`config.mk`:
```
export PLATFORM = asap7
export DESIGN_NAME = fetch_flat
export DESIGN_NICKNAME = d
export VERILOG_FILES = /design/src/rtl/fetch_pkg.sv /design/src/rtl/fetch_if.sv /design/src/rtl/fetch.sv /design/src/flat_wrapper.sv
export SDC_FILE = /design/constraint.sdc
export NUM_CORES = 1
export LEC_CHECK = 0
export BUFFER_PORTS_ARGS = -buffer_cell BUFx2_ASAP7_75t_R
export CAP_MARGIN = 20
export CORE_ASPECT_RATIO = 0.75
export CORE_MARGIN = 1.5
export CORE_UTILIZATION = 54
export CORNER = BC
export DETAILED_ROUTE_END_ITERATION = 7
export PLACE_DENSITY = 0.87
export SLEW_MARGIN = 0
export SYNTH_ARGS = -nofsm -noshare
export SYNTH_HDL_FRONTEND = slang
export SYNTH_SLANG_ARGS = --single-unit
```
`constraint.sdc`:
```
# times in ps, capacitances in fF
create_clock -name clk -period 410 [get_ports clk]
set_input_delay 61.5 -clock clk [delete_from_list [all_inputs] [get_ports clk]]
set_output_delay 61.5 -clock clk [all_outputs]
set_load 0.5 [all_outputs]
```
`src/rtl/fetch_pkg.sv`:
```
// Shared core definitions for the instruction-fetch stage and its BRAM wrapper.
package fetch_pkg;

  localparam int unsigned INSN_WIDTH      = 32;
  localparam int unsigned IMEM_ADDR_WIDTH = 15;

  localparam logic [INSN_WIDTH-1:0] NOP_INSN = 32'h0000_0000;

  typedef enum logic [1:0] {
    FETCH_IDLE = 2'd0,
    FETCH_REQ  = 2'd1,
    FETCH_WAIT = 2'd2
  } fetch_state_e;

  // Payload handed to decode once a fetch completes.
  typedef struct packed {
    logic [31:0]           pc;
    logic [INSN_WIDTH-1:0] insn;
    logic                  misaligned;
  } fetch_pkt_t;

endpackage

```
`src/rtl/fetch_if.sv`:
```
// Fetch-stage bus: controller/decode handshake plus the instruction BRAM port.
interface fetch_if #(
  parameter int unsigned ADDR_WIDTH = fetch_pkg::IMEM_ADDR_WIDTH
);

  logic                  enable;
  logic [31:0]           pc_in;
  logic                  done;
  logic [31:0]           pc_out;
  logic [31:0]           command;
  logic                  misaligned;
  logic                  imem_en;
  logic [ADDR_WIDTH-1:0] imem_addr;
  logic [31:0]           imem_dout;

  modport master (
    input  enable, pc_in, imem_dout,
    output done, pc_out, command, misaligned, imem_en, imem_addr
  );

  modport slave (
    output enable, pc_in, imem_dout,
    input  done, pc_out, command, misaligned, imem_en, imem_addr
  );

endinterface

```
`src/rtl/fetch.sv`:
```
// Instruction-fetch stage: one BRAM read per enable, result held for decode
// with a single-cycle done pulse.
module fetch
  import fetch_pkg::*;
#(
  parameter int unsigned ADDR_WIDTH  = IMEM_ADDR_WIDTH,
  parameter int unsigned MEM_LATENCY = 2
) (
  input  logic     clk,
  input  logic     rstn,
  fetch_if.master  bus
);

  localparam int unsigned CNT_W = 3;

  fetch_state_e          state_q, state_d;
  logic [CNT_W-1:0]      cnt_q, cnt_d;
  fetch_pkt_t            pkt_q, pkt_d;
  logic                  done_q, done_d;
  logic                  en_q, en_d;
  logic [ADDR_WIDTH-1:0] addr_q, addr_d;

  // Next-state and next-output logic; done and imem_en default low so they pulse.
  always_comb begin
    state_d = state_q;
    cnt_d   = cnt_q;
    pkt_d   = pkt_q;
    done_d  = 1'b0;
    en_d    = 1'b0;
    addr_d  = addr_q;
    unique case (state_q)
      FETCH_IDLE: begin
        if (bus.enable) begin
          pkt_d.pc         = bus.pc_in;
          pkt_d.misaligned = |bus.pc_in[1:0];
          addr_d           = bus.pc_in[ADDR_WIDTH+1:2];
          en_d             = 1'b1;
          state_d          = FETCH_REQ;
        end
      end
      FETCH_REQ: begin
        cnt_d   = CNT_W'(1);
        state_d = FETCH_WAIT;
      end
      FETCH_WAIT: begin
        // cnt_q counts cycles since the request; data is valid when it hits the latency.
        if (cnt_q == CNT_W'(MEM_LATENCY)) begin
          pkt_d.insn = bus.imem_dout;
          done_d     = 1'b1;
          cnt_d      = '0;
          state_d    = FETCH_IDLE;
        end else begin
          cnt_d = cnt_q + CNT_W'(1);
        end
      end
      default: begin
        cnt_d   = '0;
        state_d = FETCH_IDLE;
      end
    endcase
  end

  always_ff @(posedge clk or negedge rstn) begin
    if (!rstn) begin
      state_q <= FETCH_IDLE;
      cnt_q   <= '0;
      pkt_q   <= '{pc: 32'h0, insn: NOP_INSN, misaligned: 1'b0};
      done_q  <= 1'b0;
      en_q    <= 1'b0;
      addr_q  <= '0;
    end else begin
      state_q <= state_d;
      cnt_q   <= cnt_d;
      pkt_q   <= pkt_d;
      done_q  <= done_d;
      en_q    <= en_d;
      addr_q  <= addr_d;
    end
  end

  assign bus.done       = done_q;
  assign bus.pc_out     = pkt_q.pc;
  assign bus.command    = pkt_q.insn;
  assign bus.misaligned = pkt_q.misaligned;
  assign bus.imem_en    = en_q;
  assign bus.imem_addr  = addr_q;

endmodule

```
`src/flat_wrapper.sv`:
```
// flat-port wrapper written by rule: the top's interface ports become plain ports
module fetch_flat import fetch_pkg::*;
#(
  parameter int unsigned ADDR_WIDTH  = IMEM_ADDR_WIDTH,
  parameter int unsigned MEM_LATENCY = 2
)
  (clk, rstn, bus_enable, bus_pc_in, bus_imem_dout, bus_done, bus_pc_out, bus_command, bus_misaligned, bus_imem_en, bus_imem_addr);
  fetch_if #(.ADDR_WIDTH(ADDR_WIDTH)) bus_i ();
  input  logic clk;
  input  logic rstn;
  input wire logic [$bits(bus_i.enable)-1:0] bus_enable;
  input wire logic [$bits(bus_i.pc_in)-1:0] bus_pc_in;
  input wire logic [$bits(bus_i.imem_dout)-1:0] bus_imem_dout;
  output wire logic [$bits(bus_i.done)-1:0] bus_done;
  output wire logic [$bits(bus_i.pc_out)-1:0] bus_pc_out;
  output wire logic [$bits(bus_i.command)-1:0] bus_command;
  output wire logic [$bits(bus_i.misaligned)-1:0] bus_misaligned;
  output wire logic [$bits(bus_i.imem_en)-1:0] bus_imem_en;
  output wire logic [$bits(bus_i.imem_addr)-1:0] bus_imem_addr;
  assign bus_i.enable = bus_enable;
  assign bus_i.pc_in = bus_pc_in;
  assign bus_i.imem_dout = bus_imem_dout;
  assign bus_done = bus_i.done;
  assign bus_pc_out = bus_i.pc_out;
  assign bus_command = bus_i.command;
  assign bus_misaligned = bus_i.misaligned;
  assign bus_imem_en = bus_i.imem_en;
  assign bus_imem_addr = bus_i.imem_addr;
  fetch #(.ADDR_WIDTH(ADDR_WIDTH), .MEM_LATENCY(MEM_LATENCY)) u_core (.clk(clk), .rstn(rstn), .bus(bus_i));
endmodule
```
**Word level (Yosys, flattened, before mapping)**

Index checks and enable logic that the tools add are counted.

- Reduce and logical (&&, ||, !) cells: 5
- $add $sub $neg: 1
- Muxes and demuxes: 9
- Equality and inequality tests: 5

Operator list:

| kind | count |
|---|---|
| one-hot mux 3 bit (3 select lines) | 1 |
| one-hot mux 2 bit (3 select lines) | 1 |
| AND reduction 2 bit | 3 |
| two-way mux 1 bit | 4 |
| two-way mux 2 bit | 2 |
| adder 3 x 1 -> 3 bit, second input constant | 1 |
| == test 3 x 2 -> 1 bit, second input constant | 1 |
| two-way mux 3 bit | 1 |
| == test 2 x 1 -> 1 bit, second input constant | 1 |
| == test 2 bit, second input constant | 1 |
| logical NOT 2 bit | 1 |
| != test 2 x 1 -> 1 bit, second input constant | 1 |
| != test 2 bit, second input constant | 1 |
| OR reduction 2 bit | 1 |

- Input port bits: 67
- Output and inout bits: 82
- Register bits: 87
- Logic and storage cells: 28

**Logic depth before layout (Yosys ltp)**

Gate-level depths: netlist of run 1.

- Word-level depth: 3
- Gate-level depth with buffers: 6
- Mapped depth without buffers: 4

**Worst setup path after synthesis of run 1**

OpenSTA, ideal clock, no wires.

- Path kind: register to register
- Start: register u_core.state_q[1]
- End: register u_core.pkt_q, in the netlist u_core.bus.command[10]
- Required time: 395.4 ps
- Stages on the path, launching flop included: 5
- Period minus slack after synthesis: 152.2 ps
- Setup time: 14.6 ps
- Arrival time: 137.5 ps
- Setup slack: 257.8 ps
- Path buffers: 1
- Cells stage by stage: DFFASRHQNx1 INVx1 AND5x2 BUFx4f OA21x2

- Cells in the longest elaborated chain, start to end: 2

Ends and longest elaborated chain:

| what | RTL line | source |
|---|---|---|
| from (decl) | fetch.sv:16 | `fetch_state_e state_q, state_d;` |
| from (signal assigned) | fetch.sv:72 | `state_q <= state_d;` |
| == test 2 bit | fetch.sv:31 | `unique case (state_q)` |
| AND reduction 2 bit (no source line) | n/a |  |
| to (signal assigned) | fetch.sv:67 | `pkt_q <= '{pc: 32'h0, insn: NOP_INSN, misaligned: 1'b0};` |
| to (signal assigned) | fetch.sv:74 | `pkt_q <= pkt_d;` |
| to (decl) | fetch.sv:18 | `fetch_pkt_t pkt_q, pkt_d;` |

No other way between the ends.
A chain may end at the register's enable or synchronous reset.

**Worst setup path in the final report of run 1**

- Start: register u_core.state_q[1]
- End: register u_core.addr_q[4] (netlist: u_core.bus.imem_addr[4])

- Cells in the longest elaborated chain, start to end: 2

Ends and longest elaborated chain:

| what | RTL line | source |
|---|---|---|
| logical NOT 2 bit | fetch.sv:31 |  |
| AND reduction 2 bit (no source line) | n/a |  |
| to (signal assigned) | fetch.sv:77 | `addr_q <= addr_d;` |
| to (decl) | fetch.sv:21 | `logic [ADDR_WIDTH-1:0] addr_q, addr_d;` |

No other way between the ends.

==> results.md, run 1 <==
Outcome
* finished clean — run status

Routing
* 0 — antenna violation net count after detailed routing
* 1.934 um — detail-routed net length per standard cell
* 89 — DRC marker count from the first detailed-route iteration
* 0 — Post-route DRC
* 3726 — vias
* 6.326 — vias per cell
* 4 — number of iterations in the first detailed-routing pass
* 1139 um — total detailed-routing wirelength

Floorplanning
* 89.23 um^2 — standard cell core area
* 149 — total I/O pin count
* 158.8 um^2 — die footprint
* 11.29 um — die span in y
* 0.5551 — effective utilization at floorplan
* 14.06 um — die boundary width
* 30 — floorplan row count

Timing
* 2.965 ps — Worst Clk Skew
* 0.5339 — relative slew slack
* 285.0 ps — min Tclk post-route
* 0 ps — total negative slack for setup checks
* 0 — endpoints failing setup
* 125.0 ps — final setup margin
* 0 — count of final hold-check violations
* 149.1 ps — slew at the pin closest to its max-slew limit
* 0.6951 — share of the clock period used by the worst path after layout
* no — RSZ-0062 raised after global routing
* 3509 MHz — peak clock frequency supported by timing
* 0 — final number of max-transition violations

Pwr
* 1.319 mW — total design power
* 20470 mW/mm^2 — power density over the cells
* 8652 uV — VDD IR-drop max
* 29.36 nW — static leakage

Cells and area
* 30.09% — Area growth, synth to finish
* 471 — Filler Cell Count
* 0.4972 — layout cell share with drive strength beyond 1
* 589 — count of non-filler cells in the finished layout
* 0 — number of antenna cells inserted
* BUFx2 — most common cell after layout, fill and taps aside
* BUFx2 (149), DFFASRHQNx1 (72), TIEHIx1 (72), INVx1 (70), OA21x2 (33) — most frequent cells in the layout
* 592 — Final Net Count

Placement
* 572 — cell count after placement
* 148 — number of port buffers
* 851.1 um — estimated wirelength of the detail-placed design
* 139.7 ps — minimum setup slack after placement
* 0.5258 — Routability Congestion

Clock tree
* 72 — sink count of the clock tree
* built — CTS tree
* BUFx4 — Root Buffer
* 9 — total clock buffers created by CTS
* 46 ps — clock latency on the worst-skew pair
* 3 — number of levels in the clock H-tree
* 17 ps — clock slew at reported path FFs
* 0 — quantity of hold-fixing buffers added after cts
* 2 — largest buffer count on any clock path
* 0 — total setup buffers inserted after CTS
* 0 — Gates resized, CTS repair

Global route
* 0.04011 — GRT M4 Usage
* 3557 — via count of the first global-routing pass
* 0 — aggregate global routing overflow
* 73 — largest net degree at the start of global routing
* 0.08647 — total routing usage reported by global routing
* M2 — peak-usage layer in the global routing report
* 1752 um — wire length of the first global-routing pass
* 0.1631 — M3 capacity usage during global routing
* 0.1824 — M2 Use GR

Logic synthesis
* 0.1501 um^2 — Synth Area per Inst
* 330 — cell count after synthesis
* 72 — synthesis-stage register bit count
* 26 — number of distinct library cells after synthesis
* 0.5511 — sequential fraction of the synthesis area
* 49.53 um^2 — cell area after synthesis
* 1 — count of warnings emitted by yosys

Critical path
* flip-flop — type of element launching the critical path
* flip-flop — Critical Path End Type
* 451 ps — required time worst endpoint
* reg2reg — critical setup path kind
* 35 — highest net fanout along the worst path
* 326 ps — Critical Path AT

Min path
* in2async — class of the tightest hold or removal check

Flow run
* 0 — number of max-capacitance violations reported

==> stage by stage <==
| stage | cell area (um^2) | util | hold slack, ps |
|---|---|---|---|
| 3_5_place_dp | 61.85 | 0.6931 | 48.05 |
| 2_1_floorplan | 52.63 | - | 44.60 |
| 4_1_cts | 63.79 | 0.7149 | 37.75 |
| 6_report | 64.43 | 0.7221 | 15.18 |
| 5_1_grt | 64.43 | 0.7221 | 14.61 |
| 3_3_place_gp | 61.85 | 0.6931 | 47.94 |
==> worst paths after layout <==
check,start,to,slack (ps),cells after the start
setup / recovery,u_core.state_q[1]$_DFFE_PN0P_,u_core.bus.imem_addr[4]$_DFFE_PN0P_,125,4
hold / removal,rstn,u_core.bus.command[28]$_DFFE_PN0P_,15,1
setup reg to reg,u_core.state_q[1]$_DFFE_PN0P_,u_core.bus.imem_addr[4]$_DFFE_PN0P_,125,4
hold reg to reg,u_core.bus.pc_out[31]$_DFFE_PN0P_,u_core.bus.pc_out[31]$_DFFE_PN0P_,49,2
max in group asynchronous,rstn,u_core.bus.command[22]$_DFFE_PN0P_,318,3
min in group clk,bus_pc_in[31],u_core.bus.pc_out[31]$_DFFE_PN0P_,39,3
==> Yosys cell counts, drive strengths merged <==
master / instances / area share
NAND3: 1 / 0.0059
AOI211: 1 / 0.0035
AO21: 34 / 0.067
OR2: 2 / 0.0035
AND5: 1 / 0.0059
BUF: 39 / 0.071
OR5: 32 / 0.075
OR3: 2 / 0.0035
AND3: 2 / 0.0035
TIEHI: 1 / 0.00088
DFFASRHQN: 72 / 0.55
OAI21: 2 / 0.0047
NAND2: 2 / 0.0047
INV: 72 / 0.065
XNOR2: 1 / 0.0032
AND2: 33 / 0.064
OA21: 33 / 0.068
==> report_power, final <==
part	total [mW]	internal, mW	switching (mW)	leakage, nW
Clock	0.206	0.117	0.0898	1.61
Combinational	0.598	0.324	0.274	19.3
Sequential	0.515	0.455	0.0603	8.43
Total	1.32	0.895	0.424	29.4
==> layout make-up <==
type                    instances  area [um^2]  area share
multi-input cells             146        15.48      0.2403
clock buffers                  14        1.866     0.02897
tie cells                      72        3.149     0.04888
repair buffers                152        11.61      0.1801
flip-flops and latches         72        27.29      0.4236
well taps                      60        1.750     0.02716
clock inverters                 1      0.07290    0.001131
inverters                      72        3.208     0.04979
==> critical path, cell delays in order (launching register included) <==
cell and delay [ps]:
DFFASRHQNx1 91, NAND3x2 80, INVx4 41, AND2x2 28, AO21x2 18
==> layer usage <==
layer,vias to the layer above,wire (um)
M1,1372,-
M2,1939,373
M3,316,535
M4,99,133
M5,0,97
M6,0,0
M7,-,0
==> state kept, by name (all words and copies together), names as in the netlist <==
name / cells
u_core.bus.command: 32
u_core.bus.done: 1
u_core.bus.imem_addr: 14
u_core.bus.imem_en: 1
u_core.bus.misaligned: 1
u_core.bus.pc_out: 18
u_core.cnt_q: 3
u_core.state_q: 2
==> cell families (layout without fill, tap and decap cells) <==
kind of cell           after synthesis  count (layout)  synth area share
AND/OR/NAND/NOR                     75              75            0.1666
buffers and inverters              111             239            0.1354
AO/OA/AOI/OAI                       70              70            0.1428
flip-flops                          72              72            0.5511
XOR/XNOR                             1               1          0.003238
other                                1              72         0.0008831
Note: power is estimated with default switching activity, not from simulation.
==> run 2: changes to the inputs <==
CORE_UTILIZATION = 46   (was 54)
PLACE_DENSITY = 0.79   (was 0.87)
clock period = 230 ps   (was 410 ps; I/O delays follow)
==> results.md, run 2 (synthesis gave the netlist of run 1 again) <==
Outcome
* finished clean — run status, unchanged

Critical path
* u_core.bus.command[15]$_DFFE_PN0P_ — end point of the critical path, was u_core.bus.imem_addr[4]$_DFFE_PN0P_
* 34 — highest net fanout along the worst path, was 35
* 3 — number of cells traversed by the worst register-to-register path, was 4
* u_core.state_q[0]$_DFFE_PN0P_ — origin of the critical flop-to-flop path, was u_core.state_q[1]$_DFFE_PN0P_
* reg2reg — critical setup path kind, unchanged
* simple AND/OR/NAND/NOR gates — CP delay by family, top, unchanged
* DFFASRHQNx1 — Max stage delay cell, worst path, unchanged
* 69 ps — Slowest Stage Delay on Critical Path, was 91 ps
* 3 — number of cells on the critical path, was 4
* 230 ps — Critical Path AT, was 326 ps
* u_core.bus.command[15]$_DFFE_PN0P_ — destination of the worst register-to-register timing path, was u_core.bus.imem_addr[4]$_DFFE_PN0P_
* 0 — Bufs and invs on worst path, was 1
* NAND2x2 -> OR5x1 -> OA21x2 — ordered list of cells on the worst path, was NAND3x2 -> INVx4 -> AND2x2 -> AO21x2
* flip-flop — type of element launching the critical path, unchanged
* u_core.state_q[0]$_DFFE_PN0P_ — critical path launch point, was u_core.state_q[1]$_DFFE_PN0P_
* 263 ps — required time worst endpoint, was 451 ps
* 33 ps — r2r setup slk, was 125 ps
* flip-flop — Critical Path End Type, unchanged

Clock tree
* 0 — total setup buffers inserted after CTS, unchanged
* 2 — largest buffer count on any clock path, unchanged
* 72 — sink count of the clock tree, unchanged
* 3 — number of levels in the clock H-tree, unchanged
* 0 — Gates resized, CTS repair, unchanged
* built — CTS tree, unchanged
* BUFx4 — Root Buffer, unchanged
* 9 — total clock buffers created by CTS, unchanged
* 46 ps — clock latency on the worst-skew pair, about the same
* 18 ps — clock slew at reported path FFs, was 17 ps

Timing
* 197.0 ps — min Tclk post-route, was 285.0 ps
* 0 — count of final hold-check violations, unchanged
* 0 — endpoints failing setup, unchanged
* no — RSZ-0062 raised after global routing, unchanged
* 0.8567 — share of the clock period used by the worst path after layout, was 0.6951
* 0 — final number of max-transition violations, unchanged
* 0 ps — total negative slack for setup checks, unchanged
* 0.6871 — relative slew slack, was 0.5339
* 5075 MHz — peak clock frequency supported by timing, was 3509 MHz
* 100.1 ps — slew at the pin closest to its max-slew limit, was 149.1 ps
* 2.276 ps — Worst Clk Skew, was 2.965 ps

Pwr
* 6722 uV — VDD IR-drop max, was 8652 uV
* 36170 mW/mm^2 — power density over the cells, was 20470 mW/mm^2
* 0.387 — relative contribution of sequential cells to total power, was 0.391
* 0.467 — part of the total power dissipated in combinational logic, was 0.453
* 0.3302 — proportion of total power due to net switching, was 0.3215
* 0.146 — part of the total power dissipated in the clock network, was 0.156
* 1.558 mW — Pint, was 894.9 uW
* 29.04 nW — static leakage, was 29.36 nW
* 768.2 uW — net switching power of the design, was 424.1 uW

Floorplanning
* 14.98 um — die boundary width, was 14.06 um
* 32 — floorplan row count, was 30
* 179.6 um^2 — die footprint, was 158.8 um^2
* 103.1 um^2 — standard cell core area, was 89.23 um^2
* 0.4803 — effective utilization at floorplan, was 0.5551
* 149 — total I/O pin count, unchanged
* 11.99 um — die span in y, was 11.29 um

Routing
* 3678 — vias, was 3726
* 62 — DRC marker count from the first detailed-route iteration, was 89
* 4 — number of iterations in the first detailed-routing pass, unchanged
* 0 — antenna violation net count after detailed routing, unchanged
* 1.946 um — detail-routed net length per standard cell, was 1.934 um
* 0 — Post-route DRC, unchanged
* 6.161 — vias per cell, was 6.326
* 1162 um — total detailed-routing wirelength, was 1139 um

Cells and area
* 15.48 um^2 — multi-input combinational cell area, unchanged
* BUFx2 — most common cell after layout, fill and taps aside, unchanged
* 29.85% — Area growth, synth to finish, was 30.09%
* 0.5009 — layout cell share with drive strength beyond 1, was 0.4972
* 0 — number of antenna cells inserted, unchanged
* 32 — flip-flop count of the largest register after layout, unchanged
* 64.31 um^2 — area of all placed cells without fillers, was 64.43 um^2
* 27.29 um^2 — area used by sequential logic in the layout, unchanged
* BUFx2 (149), DFFASRHQNx1 (72), TIEHIx1 (72), INVx1 (70), OA21x2 (33) — most frequent cells in the layout, unchanged
* 582 — Filler Cell Count, was 471
* 595 — Final Net Count, was 592

Placement
* 148 — number of port buffers, unchanged
* 0.5297 — Routability Congestion, was 0.5258
* 62.43 um^2 — Post-Place Cell Area, was 61.85 um^2
* 888.8 um — estimated wirelength of the detail-placed design, was 851.1 um

Min path
* in2async — class of the tightest hold or removal check, unchanged

Global route
* 3465 — via count of the first global-routing pass, was 3557
* 1831 um — wire length of the first global-routing pass, was 1752 um
* 39 — largest net degree at the start of global routing, was 73
* 0.07901 — total routing usage reported by global routing, was 0.08647
* 0 — aggregate global routing overflow, unchanged

Flow run
* 0 — number of max-capacitance violations reported, unchanged

-- run 2: layer usage --
metal,global-route usage,routed length [um],vias up
M7,0,0,-
M6,0,0,0
M5,0.04915,118,0
M4,0.03272,120,108
M3,0.1456,534,292
M2,0.1641,389,1899
M1,-,-,1379
-- run 2: through the flow --
stage / total power [mW] / util / setup slack, ps / std cells / hold WS (ps)
2_1_floorplan: 1.694 / - / 77.83 / 401 / 17.60
3_3_place_gp: 1.991 / 0.6055 / 45.91 / 580 / 38.88
3_5_place_dp: 2.009 / 0.6055 / 42.53 / 580 / 39.23
4_1_cts: 2.347 / 0.6237 / 39.91 / 597 / 1.828
5_1_grt: 2.420 / 0.6237 / 27.62 / 597 / 0.6971
6_report: 2.326 / 0.6237 / 32.96 / 597 / 2.295
-- run 2: worst min-delay path by stage --
stage                     depth (start not counted)  slack, ps  start                                  end
after floorplan                                   0         18   rstn    u_core.bus.command[0]$_DFFE_PN0P_
final                                             2          2   rstn    u_core.bus.pc_out[23]$_DFFE_PN0P_
after detailed placement                          1         39   rstn    u_core.bus.pc_out[26]$_DFFE_PN0P_
after global routing                              2        0.7   rstn  u_core.bus.imem_addr[4]$_DFFE_PN0P_
after CTS                                         2          2   rstn    u_core.bus.pc_out[25]$_DFFE_PN0P_
after global placement                            1         39   rstn    u_core.bus.pc_out[24]$_DFFE_PN0P_
-- run 2: power by group through the flow --
stage / combinational [mW] / clock, mW / sequential, mW
2_1_floorplan: 0.795 / 0 / 0.899
3_3_place_gp: 1.08 / 0 / 0.912
3_5_place_dp: 1.09 / 0 / 0.916
4_1_cts: 1.10 / 0.344 / 0.902
5_1_grt: 1.15 / 0.357 / 0.911
6_report: 1.09 / 0.339 / 0.900
-- run 2: area by class of cell --
cell class              instances  share of cell area
clock buffers                  12             0.02335
clock inverters                 4            0.004761
inverters                      72             0.04988
multi-input cells             146              0.2408
flip-flops and latches         72              0.4244
well taps                      64             0.02902
tie cells                      72             0.04897
repair buffers                155              0.1789
-- run 2: what timing repair did --
action,CTS,global route
hold buffers,1,0
endpoints found under the hold margin,12,0
endpoints found under the setup margin,0,0
